==> src/rtl/trace_capture_unit.sv <==
// trace_capture_unit: pairs completed data-memory accesses with their instructions and streams them as trace entries
//
// Ports:
//    clk, rst            clock, asynchronous active-high reset
//    capture_start_i     arm capture, clear counters and sticky flags
//    capture_stop_i      stop tracking new accesses, drain what is pending
//    data_req_i/gnt_i    core request / memory grant; a handshake is tracked
//    data_we_i           1 = store
//    data_addr_i         request address
//    data_instr_i        issuing instruction
//    data_rvalid_i       in-order response; retires the oldest tracked access
//    lock_i              repository locked; hold emission
//    trace_addr_o/instr  emitted entry, held while trace_valid_o=0
//    trace_valid_o       one-cycle strobe per emitted entry
//    capture_done_o      stopped and fully drained
//    captured_count_o    entries emitted (saturating)
//    dropped_count_o     entries lost to a full buffer (saturating)
//    overflow_o          sticky: at least one drop
//    proto_err_o         sticky: grant with tracker full, or rvalid with tracker empty
//
// Build option: define TRACE_CAPTURE_STORES_EN to emit stores as well as loads;
// otherwise completed stores are retired silently.
module trace_capture_unit #(
   parameter int DATA_ADDR_WIDTH = 16,
   parameter int INSTR_WIDTH = 32,
   parameter int OUTSTANDING = 4,
   parameter int FIFO_DEPTH = 8
) (
   input  logic                       clk,
   input  logic                       rst,
   input  logic                       capture_start_i,
   input  logic                       capture_stop_i,
   input  logic                       data_req_i,
   input  logic                       data_gnt_i,
   input  logic                       data_we_i,
   input  logic [DATA_ADDR_WIDTH-1:0] data_addr_i,
   input  logic [INSTR_WIDTH-1:0]     data_instr_i,
   input  logic                       data_rvalid_i,
   input  logic                       lock_i,
   output logic [DATA_ADDR_WIDTH-1:0] trace_addr_o,
   output logic [INSTR_WIDTH-1:0]     trace_instr_o,
   output logic                       trace_valid_o,
   output logic                       capture_done_o,
   output logic [15:0]                captured_count_o,
   output logic [15:0]                dropped_count_o,
   output logic                       overflow_o,
   output logic                       proto_err_o
);
   localparam int TW = $clog2(OUTSTANDING);
   localparam int FW = $clog2(FIFO_DEPTH);
   localparam int EW = DATA_ADDR_WIDTH + INSTR_WIDTH;
   localparam logic [TW:0] T_ONE = 1;
   localparam logic [FW:0] F_ONE = 1;
`ifdef TRACE_CAPTURE_STORES_EN
   localparam logic STORES = 1'b1;
`else
   localparam logic STORES = 1'b0;
`endif

   typedef enum logic [1:0] {IDLE, CAPTURE, DRAIN, DONE} state_t;
   state_t state, state_nxt;

   logic [EW:0]   trk [OUTSTANDING];
   logic [EW-1:0] fifo [FIFO_DEPTH];
   logic [TW:0]   t_wr, t_rd;
   logic [FW:0]   f_wr, f_rd;
   logic [EW:0]   head;
   logic [EW-1:0] emit_data;
   logic t_empty, t_full, f_empty, f_full, active, start;
   logic grant, push, pop, complete, emit, f_push, f_pop, drop;

   assign start    = capture_start_i & ~capture_stop_i;
   assign active   = (state == CAPTURE) | (state == DRAIN);
   assign t_empty  = t_wr == t_rd;
   assign t_full   = (t_wr ^ t_rd) == {1'b1, {TW{1'b0}}};
   assign f_empty  = f_wr == f_rd;
   assign f_full   = (f_wr ^ f_rd) == {1'b1, {FW{1'b0}}};
   assign grant    = (state == CAPTURE) & data_req_i & data_gnt_i;
   assign push     = grant & ~t_full;
   assign pop      = active & data_rvalid_i & ~t_empty;
   assign head     = trk[t_rd[TW-1:0]];
   assign complete = pop & (STORES | ~head[0]);
   // An empty buffer lets a just-completed entry bypass straight to the output
   assign emit      = ~lock_i & (~f_empty | complete);
   assign emit_data = f_empty ? head[EW:1] : fifo[f_rd[FW-1:0]];
   assign f_pop     = emit & ~f_empty;
   assign drop      = complete & f_full & ~emit;
   assign f_push    = complete & ~(emit & f_empty) & ~drop;
   assign capture_done_o = state == DONE;

   always_comb begin
      state_nxt = state;
      case (state)
         IDLE:    state_nxt = start ? CAPTURE : IDLE;
         CAPTURE: state_nxt = capture_stop_i ? DRAIN : CAPTURE;
         DRAIN:   state_nxt = (t_empty & f_empty & ~trace_valid_o) ? DONE : DRAIN;
         DONE:    state_nxt = start ? CAPTURE : DONE;
         default: state_nxt = IDLE;
      endcase
   end

   always_ff @(posedge clk or posedge rst) begin
      if (rst) begin
         state            <= IDLE;
         t_wr             <= '0;
         t_rd             <= '0;
         f_wr             <= '0;
         f_rd             <= '0;
         trace_addr_o     <= '0;
         trace_instr_o    <= '0;
         trace_valid_o    <= 1'b0;
         captured_count_o <= '0;
         dropped_count_o  <= '0;
         overflow_o       <= 1'b0;
         proto_err_o      <= 1'b0;
      end else begin
         state <= state_nxt;
         if (push) t_wr <= t_wr + T_ONE;
         if (pop) t_rd <= t_rd + T_ONE;
         if (f_push) f_wr <= f_wr + F_ONE;
         if (f_pop) f_rd <= f_rd + F_ONE;
         if (emit) begin
            trace_addr_o  <= emit_data[EW-1:INSTR_WIDTH];
            trace_instr_o <= emit_data[INSTR_WIDTH-1:0];
         end
         trace_valid_o    <= emit;
         captured_count_o <= start ? '0 : captured_count_o + 16'(emit & ~&captured_count_o);
         dropped_count_o  <= start ? '0 : dropped_count_o + 16'(drop & ~&dropped_count_o);
         overflow_o       <= ~start & (overflow_o | drop);
         proto_err_o      <= ~start & (proto_err_o | (grant & t_full) | (active & data_rvalid_i & t_empty));
      end
   end

   always_ff @(posedge clk) begin
      if (push) trk[t_wr[TW-1:0]] <= {data_addr_i, data_instr_i, data_we_i};
      if (f_push) fifo[f_wr[FW-1:0]] <= head[EW:1];
   end
endmodule
==> config.mk <==
export PLATFORM = asap7
export DESIGN_NAME = trace_capture_unit
export DESIGN_NICKNAME = d
export VERILOG_FILES = /design/src/rtl/trace_capture_unit.sv
export SDC_FILE = /design/constraint.sdc
export NUM_CORES = 1
export LEC_CHECK = 0
export ABC_CLOCK_PERIOD_IN_PS = 620
export BUFFER_PORTS_ARGS = -buffer_cell BUFx2_ASAP7_75t_R
export CAP_MARGIN = 25
export CORE_ASPECT_RATIO = 1.4
export CORE_MARGIN = 0.5
export CORE_UTILIZATION = 50
export CORNER = WC
export DETAILED_ROUTE_END_ITERATION = 10
export GPL_TIMING_DRIVEN = 1
export HOLD_SLACK_MARGIN = 6.0
export PLACE_DENSITY = 0.8
export SYNTH_ARGS = -nofsm -noshare
export SYNTH_HDL_FRONTEND = slang
export SYNTH_SLANG_ARGS = --single-unit
==> constraint.sdc <==
# times in ps, capacitances in fF
create_clock -name clk -period 620 [get_ports clk]
set_input_delay 31 -clock clk [delete_from_list [all_inputs] [get_ports clk]]
set_output_delay 31 -clock clk [all_outputs]
set_load 1 [all_outputs]
==> impl_metrics.csv, run 1 <==
group,metric,value,unit
global_routing,grtUsagem3,23.1,%
pwr,p_sw,1.79,mW
logic_synthesis,syn_area_per_cell,0.129,um^2
clock_tree,postCtsSetupBuffers,0,
sta,max_slew.worst_pin.slew,282,ps
cells_and_area,area_growth,11.5,%
worst_setup_path,cp_max_fo,10,
worst_setup_path,crit_type,"reg2reg",
pwr,clock_power_share,14.3,%
clock_tree,clk_pin_slew,27,ps
worst_setup_path,startpoint_type,"flop",
cells_and_area,layout.nets,4073,
worst_setup_path,critPathArrivalTime,706,ps
global_routing,grt_pass1_wl,14200,um
job,maxCapViolations,0,
detailed_routing,drtAntennaViolNets,0,
global_routing,grt-busiest-layer,"M2",
cells_and_area,multiInputGateArea,214,um^2
place,gp_congestion,0.548,
sta,fin_hold_ws,13.7,ps
clock_tree,cts_htree_levels,2,
sta,min_period_over_period,98.1,%
global_routing,grt_pass1_vias,28300,
logic_synthesis,seq_area_frac_synth,44.7,%
pwr,irDropWorstVdd,3620,uV
hold_path,holdPathEnd,"trk[1][44]",
worst_setup_path,slowest_delay,103,ps
sta,period_needed,608,ps
detailed_routing,via_per_inst,7.16,
clock_tree,cts_tree,"built",
logic_synthesis,syn-instance-count,3592,
cells_and_area,register_area,207,um^2
worst_setup_path,path_cells,"BUFx2 > INVx2 > OA211x2 > OR4x2 > BUFx2 > OR5x1 > BUFx2 > OAI21x1 > AND3x2",
detailed_routing,vias,31300,
floorplanning,pin_count,141,
floorplanning,row_count,133,
sta,max_clock_freq,1.64,GHz
worst_setup_path,required,718,ps
cells_and_area,fillers,4650,
detailed_routing,drt-total-wl,9010,um
global_routing,grt-ovfl-total,0,
clock_tree,clockBufferDepth,3,
logic_synthesis,post_synth_fa_ha_maj_area_fraction,0,%
sta,setup_viol,0,
detailed_routing,avgRoutedWirePerCell,2.06,um
logic_synthesis,synth_compound_area_share,23.6,%
worst_setup_path,end_kind,"flop",
floorplanning,dieHeight,37.0,um
cells_and_area,drive_above_1_share,34.8,%
worst_setup_path,r2r-start,"t_rd[0]",
floorplanning,coreArea,921,um^2
sta,finClkSkew,15.5,ps
sta,final_max_slew_viol_count,0,
pwr,power_leakage,5980,nW
worst_setup_path,r2r-end,"dropped_count_o[4]",
clock_tree,cts_sinks,679,
hold_path,min_path_type,"in2reg",
pwr,powerDensity,10300,mW/mm^2
detailed_routing,dr.pass1.iters,4,
global_routing,grt_max_degree,93,
logic_synthesis,synth-simple-area-share,21.9,%
pwr,comb_power_share,46.8,%
detailed_routing,first_iter_violations,624,
sta,tns,0,ps
worst_setup_path,critPathSlowestCell,"DFFASRHQNx1",
logic_synthesis,synth_comb_area_leader,"compound AO/OA/AOI/OAI gates",
sta,max-slew-margin-rel,12.0,%
global_routing,m4_usage,1.50,%
run_status,status,"completed",
logic_synthesis,synthXorXnorAreaFrac,0.909,%
worst_setup_path,r2r_cells,9,
floorplanning,dieWidth,26.7,um
worst_setup_path,crit_path_frequent_cell,"BUFx2",
floorplanning,die_area,987,um^2
pwr,p_int,3.53,mW
place,hpwl,5720,um
logic_synthesis,synth_area,462,um^2
sta,hold_viol,0,
clock_tree,numCtsBuffers,36,
floorplanning,start_util,50.2,%
logic_synthesis,async_flop_share,14.6,%
detailed_routing,drc,0,
worst_setup_path,rrSetupSlack,12,ps
clock_tree,cts-root-buf,"BUFx8",
logic_synthesis,synthFlopType,"DFFHQNx1",
hold_path,hold_depth,5,
logic_synthesis,yosysUniqueCellTypes,35,
pwr,seqPwrFrac,38.9,%
global_routing,m2_usage,27.1,%
cells_and_area,n_antenna_cell,0,
global_routing,gr-usage-all-layers,10.9,%
place,portBuffers,140,
logic_synthesis,ys_ff_latch,679,
clock_tree,clock_latency,139,ps
logic_synthesis,yosys_warnings,1,
hold_path,min-delay-start,"data_addr_i[11]",
pwr,p_sw_share,33.6,%
## flip-flops by register name, summed over array words and instances, names as in the netlist
name and flops:
proto_err_o 1, dropped_count_o 16, overflow_o 1, t_rd 3
t_wr 3, captured_count_o 16, fifo 384, trk 196
trace_instr_o 32, f_rd 4, trace_valid_o 1, trace_addr_o 16
f_wr 4, state 2
## cells in the final DEF (no fill, tap or decap), types with 6 or more instances in the layout
master	n
AND2x2	36
INVx3	7
BUFx6f	50
NOR2x1	253
BUFx5	13
BUFx10	6
TIEHIx1	99
INVx1	385
BUFx3	21
XOR2x2	7
OR2x2	11
OR3x1	144
AO21x1	342
OR4x1	9
XNOR2x2	17
BUFx2	485
AND3x1	39
NAND2x1	634
BUFx16f	33
OA211x2	277
OR5x1	14
DFFHQNx1	580
DFFASRHQNx1	99
OAI21x1	22
AOI21x1	8
OA21x2	416
## synth_stat cells (all sizes together), types with 10 or more instances
cell type / n / area share [%]
NOR2: 253 / 4.8
AND2: 37 / 0.71
OR5: 14 / 0.35
OR3: 144 / 2.7
OA21: 416 / 9.2
XNOR2: 18 / 0.63
NAND2: 634 / 12
OR2: 11 / 0.21
OAI21: 22 / 0.56
BUF: 279 / 5.2
AO21: 343 / 6.5
OR4: 10 / 0.22
OA211: 277 / 7.0
INV: 390 / 3.7
AND3: 40 / 0.76
DFFHQN: 580 / 37
DFFASRHQN: 99 / 8.1
## stage by stage
| step | total power [mW] | cell area (um^2) | cells | worst slack (ps) | utilization (%) |
|---|---|---|---|---|---|
| finish | 5.32 | 515 | 4376 | 11.7 | 55.9 |
| global route | 5.51 | 515 | 4376 | -0.845 | 55.9 |
| CTS | 5.32 | 515 | 4373 | 5.15 | 55.9 |
| detailed placement | 4.52 | 479 | 4054 | 12.0 | 52.0 |
| global placement | 4.49 | 479 | 4054 | 18.9 | 52.0 |
| floorplan | 4.13 | 466 | 3690 | 58.3 | - |
## metal layers
metal | vias up | wire (um) | part of all wire [%]
M1 | 12500 | - | -
M2 | 17200 | 3550 | 39
M3 | 1573 | 4480 | 50
M4 | 113 | 857 | 9.5
M5 | 0 | 125 | 1.4
M6 | 0 | 0 | 0
M7 | - | 0 | 0
## kinds of logic (layout without fill, tap and decap cells)
group | after synthesis | in the layout
AND/OR/NAND/NOR | 1147 | 1147
buffers and inverters | 669 | 1022
other | 1 | 99
XOR/XNOR | 26 | 26
AO/OA/AOI/OAI | 1070 | 1070
flip-flops | 679 | 679
## critical path: cells and delay by family (launching register included)
family	cells	cell delay (ps)
and+or+nand+nor	3	224
buffers and inverters	4	163
DFF	1	103
AOI/OAI and AO/OA	2	74
## repair_timing
item / in CTS / in global routing
pin swaps: 0 / 1
hold buffers: 255 / 3
setup endpoints to repair: 9 / 146
endpoints found under the hold margin: 263 / 4
## power by group through the flow
stage | Combinational [mW] | Sequential [mW] | Clock [mW]
after floorplan | 2.05 | 2.08 | 0
after global placement | 2.39 | 2.10 | 0
after detailed placement | 2.42 | 2.10 | 0
after CTS | 2.48 | 2.07 | 0.767
after global routing | 2.62 | 2.09 | 0.795
final | 2.49 | 2.07 | 0.763
## worst max-delay path by stage
stage	from	to	slack, ps	cells after the start
after floorplan	t_rd[0]	dropped_count_o[3]	58	10
after global placement	t_rd[1]	trace_instr_o[30]	19	9
after detailed placement	t_rd[1]	trace_instr_o[30]	12	9
after CTS	t_rd[0]	dropped_count_o[4]	5	9
after global routing	t_rd[0]	fifo[1][30]	-0.8	10
final	t_rd[0]	dropped_count_o[4]	12	9
## layout make-up
class                           count  share of cell area (%)
Tie cell                           99                   0.841
Clock inverter                     11                   0.391
Tap cell                          333                    1.88
Timing Repair Buffer              567                    8.93
Inverter                          390                    3.34
Multi-Input combinational cell   2243                    41.6
Sequential cell                   679                    40.1
Clock buffer                       54                    2.89
(Power assumes the default switching activity.)
==> run 2: changes to the inputs <==
--- a/config.mk
+++ b/config.mk
@@ -15,7 +15,7 @@
 export DETAILED_ROUTE_END_ITERATION = 10
 export GPL_TIMING_DRIVEN = 1
 export HOLD_SLACK_MARGIN = 6.0
-export PLACE_DENSITY = 0.8
+export PLACE_DENSITY = 0.69
 export SYNTH_ARGS = -nofsm -noshare
 export SYNTH_HDL_FRONTEND = slang
 export SYNTH_SLANG_ARGS = --single-unit
==> run 2 against run 1 <==
  * Fmax about the same
  * Routed wire length fell by 0.12%
  * First-iteration DRC count down 12%
  * Power is 1.7% lower
  * Final area decreased by 1.3%
  * Clock power is 8.9% lower
  * Critical path type unchanged
  * Highest routed layer unchanged
==> impl_metrics.csv, run 2 (same netlist as run 1, synthesis figures left out) <==
group,metric,value,unit
run_status,status,"completed",
cells_and_area,final_cell_area,509,um^2
clock_tree,cts_htree_levels,2,
floorplanning,row_count,133,
cells_and_area,multiInputGateArea,214,um^2
worst_setup_path,slowest_delay,102,ps
place,place_ws,0.733,ps
detailed_routing,drc,0,
global_routing,grt_pass1_wl,14000,um
sta,max-slew-margin-rel,19.1,%
place,place_area,477,um^2
worst_setup_path,path_cells,"BUFx6f > NAND2x1 > OA211x2 > OR4x2 > BUFx2 > OR4x1 > BUFx5 > NAND2x1 > OA21x2",
detailed_routing,drtAntennaViolNets,0,
worst_setup_path,r2r-start,"t_rd[1]",
clock_tree,clock_latency,137,ps
sta,max_slew.worst_pin.slew,259,ps
detailed_routing,via_per_inst,7.15,
floorplanning,coreArea,921,um^2
pwr,comb_power_share,47.3,%
place,gp_congestion,0.555,
cells_and_area,drive_above_1_share,34.1,%
cells_and_area,layout.nets,4033,
global_routing,grt_max_degree,76,
global_routing,grt-ovfl-total,0,
detailed_routing,drt-total-wl,9000,um
worst_setup_path,crit_family,"simple AND/OR/NAND/NOR gates",
sta,fin_hold_ws,12.5,ps
floorplanning,start_util,50.2,%
pwr,irDropWorstVdd,3270,uV
detailed_routing,first_iter_violations,550,
worst_setup_path,end_kind,"flop",
floorplanning,dieWidth,26.7,um
clock_tree,cts-root-buf,"BUFx8",
sta,max_clock_freq,1.64,GHz
pwr,p_sw,1.77,mW
clock_tree,cts_sinks,679,
clock_tree,numCtsBuffers,36,
detailed_routing,wl_m2,3850,um
pwr,p_sw_share,33.9,%
detailed_routing,m4_length,695,um
sta,min_period_over_period,98.1,%
detailed_routing,avgRoutedWirePerCell,2.08,um
worst_setup_path,r2r-end,"fifo[0][36]",
pwr,powerDensity,10300,mW/mm^2
clock_tree,cts_tree,"built",
hold_path,min_path_type,"in2reg",
sta,hold_viol,0,
sta,setup_viol,0,
worst_setup_path,critPathArrivalTime,717,ps
floorplanning,die_area,987,um^2
worst_setup_path,crit_type,"reg2reg",
worst_setup_path,cp.depth,9,
place,hpwl,5640,um
floorplanning,pin_count,141,
cells_and_area,largest_reg_flops,384,
cells_and_area,fillers,5070,
detailed_routing,vias,31000,
worst_setup_path,crit_path_frequent_cell,"NAND2x1",
cells_and_area,area_growth,10.1,%
clock_tree,clockBufferDepth,3,
sta,final_max_slew_viol_count,0,
job,maxCapViolations,0,
cells_and_area,final_common_cell,"NAND2x1",
cells_and_area,n_antenna_cell,0,
worst_setup_path,required,729,ps
detailed_routing,dr.pass1.iters,6,
worst_setup_path,rrSetupSlack,12,ps
pwr,power_leakage,5860,nW
sta,setup_ws,11.9,ps
pwr,seqPwrFrac,39.5,%
global_routing,grt_pass1_vias,27300,
pwr,p_int,3.46,mW
global_routing,gr-usage-all-layers,10.9,%
worst_setup_path,r2r_cells,9,
worst_setup_path,cp-startpoint,"t_rd[1]",
cells_and_area,final_cell_mix,"NAND2x1, DFFHQNx1, BUFx2",
pwr,clock_power_share,13.3,%
worst_setup_path,cp_max_fo,26,
floorplanning,dieHeight,37.0,um
detailed_routing,wl_m3,4340,um
worst_setup_path,path_buf_inv,3,
worst_setup_path,endpoint,"fifo[0][36]",
cells_and_area,register_area,207,um^2
worst_setup_path,critPathSlowestCell,"DFFASRHQNx1",
worst_setup_path,startpoint_type,"flop",
place,portBuffers,140,
sta,finClkSkew,12.6,ps
clock_tree,clk_pin_slew,23,ps
sta,rsz0062_at_grt,"yes",
sta,period_needed,608,ps
==> run 2: power groups by stage <==
| stage | sequential, mW | combinational [mW] | clock (mW) |
|---|---|---|---|
| floorplan | 2.08 | 2.05 | 0 |
| finish | 2.07 | 2.47 | 0.695 |
| global placement | 2.10 | 2.39 | 0 |
| global route | 2.09 | 2.60 | 0.732 |
| detailed placement | 2.10 | 2.41 | 0 |
| CTS | 2.07 | 2.47 | 0.703 |
==> run 2: worst min-delay path by stage <==
stage                      end              from  cells past startpoint  slack, ps
finish              trk[2][16]  data_instr_i[15]                      5         12
global route        trk[2][16]  data_instr_i[15]                      5          6
detailed placement    state[1]    capture_stop_i                      2         70
floorplan             state[1]    capture_stop_i                      1         41
CTS                  trk[0][4]   data_instr_i[3]                      5          6
global placement      state[1]    capture_stop_i                      2         71
==> run 2: layer usage <==
metal	vias up	GRT usage [%]	part of all wire (%)
M7	-	0	0
M6	0	0	0
M5	0	1.30	1.2
M4	85	1.74	7.7
M3	1251	21.9	48
M2	17300	28.1	43
M1	12400	-	-
==> run 2: layout make-up <==
class / count / area share [%]
tap: 333 / 1.91
clock inverter: 7 / 0.112
timing repair buffer: 527 / 8.31
multi-input combinational: 2243 / 42.1
inverter: 390 / 3.38
clock buffer: 56 / 2.66
sequential: 679 / 40.6
tie: 99 / 0.851
==> run 2: tightest hold or removal path, delay by kind of cell <==
| family | cells | cell delay (ps) |
|---|---|---|
| AOI/OAI and AO/OA | 1 | 32 |
| buffers and inverters | 4 | 106 |
==> run 2: timing repair <==
item                                   in CTS  in global routing
endpoints found under the hold margin     268                 24
cloned                                      0                  0
hold buffers                              224                 13
setup buffers                               1                  0
setup endpoints to repair                  13                 48
==> run 2: metrics by stage <==
stage                     setup TNS [ps]  util (%)  std cells  power (mW)
after floorplan                        0         -       3690        4.13
after global placement                 0      51.8       4033        4.49
after detailed placement               0      51.8       4033        4.51
after CTS                              0      55.1       4321        5.24
after global routing              -0.987      55.2       4334        5.43
final                                  0      55.2       4334        5.23
==> run 3: changes to the inputs <==
--- a/config.mk
+++ b/config.mk
@@ -9,7 +9,6 @@
 export BUFFER_PORTS_ARGS = -buffer_cell BUFx2_ASAP7_75t_R
 export CAP_MARGIN = 25
 export CORE_ASPECT_RATIO = 1.4
-export CORE_MARGIN = 0.5
 export CORE_UTILIZATION = 50
 export CORNER = WC
 export DETAILED_ROUTE_END_ITERATION = 10
==> run 3 against run 2 <==
  * The flow now finishes with violations (setup timing)
  * Critical endpoint is now trace_addr_o[10]
  * Non-clock buffer count is 7 higher
  * Core utilization is 0.62 points higher
  * Final area is 0.37% higher
  * Critical path type unchanged
  * Worst hold slack worse by 9.0 ps
  * Flip-flop and latch count stayed put
  * Critical path depth stayed put
  * Sequential power hardly changed
  * Clock power is 5.0% higher
  * Via count hardly changed
  * Combinational power hardly changed
  * Clock-buffer cell count is 4 lower
  * Fmax is 2.9% lower
==> impl_metrics.csv, run 3 (same netlist as run 1, synthesis figures left out) <==
group,metric,value,unit
cells_and_area,area_growth,10.5,%
place,gp_congestion,0.552,
place,portBuffers,140,
clock_tree,postCtsSetupBuffers,0,
clock_tree,numCtsBuffers,36,
worst_setup_path,r2r-end,"trace_addr_o[10]",
place,place_area,478,um^2
place,place_ws,15.1,ps
clock_tree,cts-root-buf,"BUFx8",
detailed_routing,drc,0,
floorplanning,die_area,0.00105,mm^2
cells_and_area,final_cell_mix,"NAND2x1, DFFHQNx1, BUFx2",
job,maxCapViolations,0,
worst_setup_path,r2r-start,"t_rd[1]",
detailed_routing,wl_m2,3920,um
cells_and_area,drive_above_1_share,34.2,%
detailed_routing,via_per_inst,7.15,
global_routing,grt-ovfl-total,0,
worst_setup_path,end_kind,"flop",
sta,max_clock_freq,1.60,GHz
sta,hold_viol,0,
worst_setup_path,r2r_cells,9,
cells_and_area,final_cells,4340,
clock_tree,clockBufferDepth,3,
global_routing,grt_max_degree,87,
run_status,status,"complete, but fails checks",
sta,finClkSkew,15.1,ps
global_routing,grtUsagem3,21.8,%
detailed_routing,vias,31000,
floorplanning,dieHeight,38.0,um
floorplanning,start_util,50.5,%
sta,setup_viol,8,
detailed_routing,wl_m3,4570,um
sta,period_needed,626,ps
pwr,powerDensity,10300,mW/mm^2
clock_tree,cts_sinks,679,
clock_tree,clock_latency,138,ps
hold_path,min_path_type,"in2async",
cells_and_area,layout.nets,4040,
sta,fin_hold_ws,3.41,ps
clock_tree,clk_pin_slew,26,ps
sta,setup_ws,-5.96,ps
sta,rsz0062_at_grt,"no",
cells_and_area,final_common_cell,"NAND2x1",
worst_setup_path,startpoint_type,"flop",
floorplanning,coreArea,914,um^2
detailed_routing,avgRoutedWirePerCell,2.15,um
sta,final_max_slew_viol_count,0,
global_routing,m2_usage,26.4,%
global_routing,grt_pass1_vias,27600,
floorplanning,dieWidth,27.7,um
pwr,irDropWorstVdd,3200,uV
worst_setup_path,rrSetupSlack,-6,ps
global_routing,grt-busiest-layer,"M2",
detailed_routing,first_iter_violations,697,
clock_tree,cts_tree,"built",
cells_and_area,n_antenna_cell,0,
detailed_routing,m4_length,735,um
global_routing,gr-usage-all-layers,10.6,%
worst_setup_path,cp_max_fo,78,
worst_setup_path,critPathArrivalTime,722,ps
pwr,power_leakage,5910,nW
cells_and_area,largest_reg_flops,384,
place,dpl.cell_count,4047,
detailed_routing,drtAntennaViolNets,0,
run_status,violations,"setup timing",
global_routing,m4_usage,1.79,%
place,hpwl,5910,um
worst_setup_path,required,716,ps
clock_tree,cts_htree_levels,2,
floorplanning,pin_count,141,
global_routing,grt_pass1_wl,14500,um
floorplanning,row_count,132,
sta,max-slew-margin-rel,10.9,%
cells_and_area,final_cell_area,510,um^2
sta,max_slew.worst_pin.slew,285,ps
sta,min_period_over_period,101,%
detailed_routing,drt-total-wl,9350,um
worst_setup_path,crit_type,"reg2reg",
detailed_routing,dr.pass1.iters,4,
pwr,power,5.28,mW
## run 3: repair_timing
item | in CTS | in global routing
hold endpoints to repair | 237 | 9
endpoints found under the setup margin | 0 | 163
hold buffers | 224 | 5
resized for setup | 0 | 2
## run 3: power breakdown
part | switching, mW | total (mW) | internal (mW)
Clock | 0.348 | 0.730 | 0.382
Sequential | 0.286 | 2.07 | 1.78
Combinational | 1.15 | 2.49 | 1.33
## run 3: layer usage
metal	part of all wire, %	up-vias
M1	-	12400
M2	42	17200
M3	49	1335
M4	7.9	97
M5	1.3	0
M6	0	0
M7	0	-
## run 3: final cells by class
type                       instances  area (um^2)
tap                              331         9.65
inverter                         390         17.2
timing repair buffer             534         43.0
clock inverter                    12         1.21
sequential                       679          207
multi-input combinational       2243          214
clock buffer                      52         14.1
tie                               99         4.33
fill                            4962          404
## run 3: metrics by stage
stage	TNS, ps	utilization [%]
finish	-23.7	55.8
CTS	0	55.8
detailed placement	0	52.3
floorplan	0	-
global route	0	55.8
global placement	0	52.3
## run 3: how the worst max path moves through the flow
stage / from / endpoint / slack [ps] / depth (start not counted)
6_report: t_rd[1] / trace_addr_o[10] / -6 / 9
5_1_grt: t_rd[1] / fifo[4][8] / 0.5 / 8
4_1_cts: t_rd[1] / trace_addr_o[10] / 3 / 9
3_5_place_dp: t_rd[1] / trace_addr_o[10] / 15 / 9
3_3_place_gp: t_rd[1] / trace_addr_o[10] / 19 / 9
2_1_floorplan: t_rd[0] / dropped_count_o[3] / 58 / 10
## run 3: worst max-delay path, stage by stage (launching register included)
cell	delay (ps)
DFFASRHQNx1	103
BUFx3	48
BUFx5	66
BUFx6f	66
NAND2x1	53
OA211x2	49
AO21x1	43
AND2x2	40
OR3x1	23
OA21x2	31
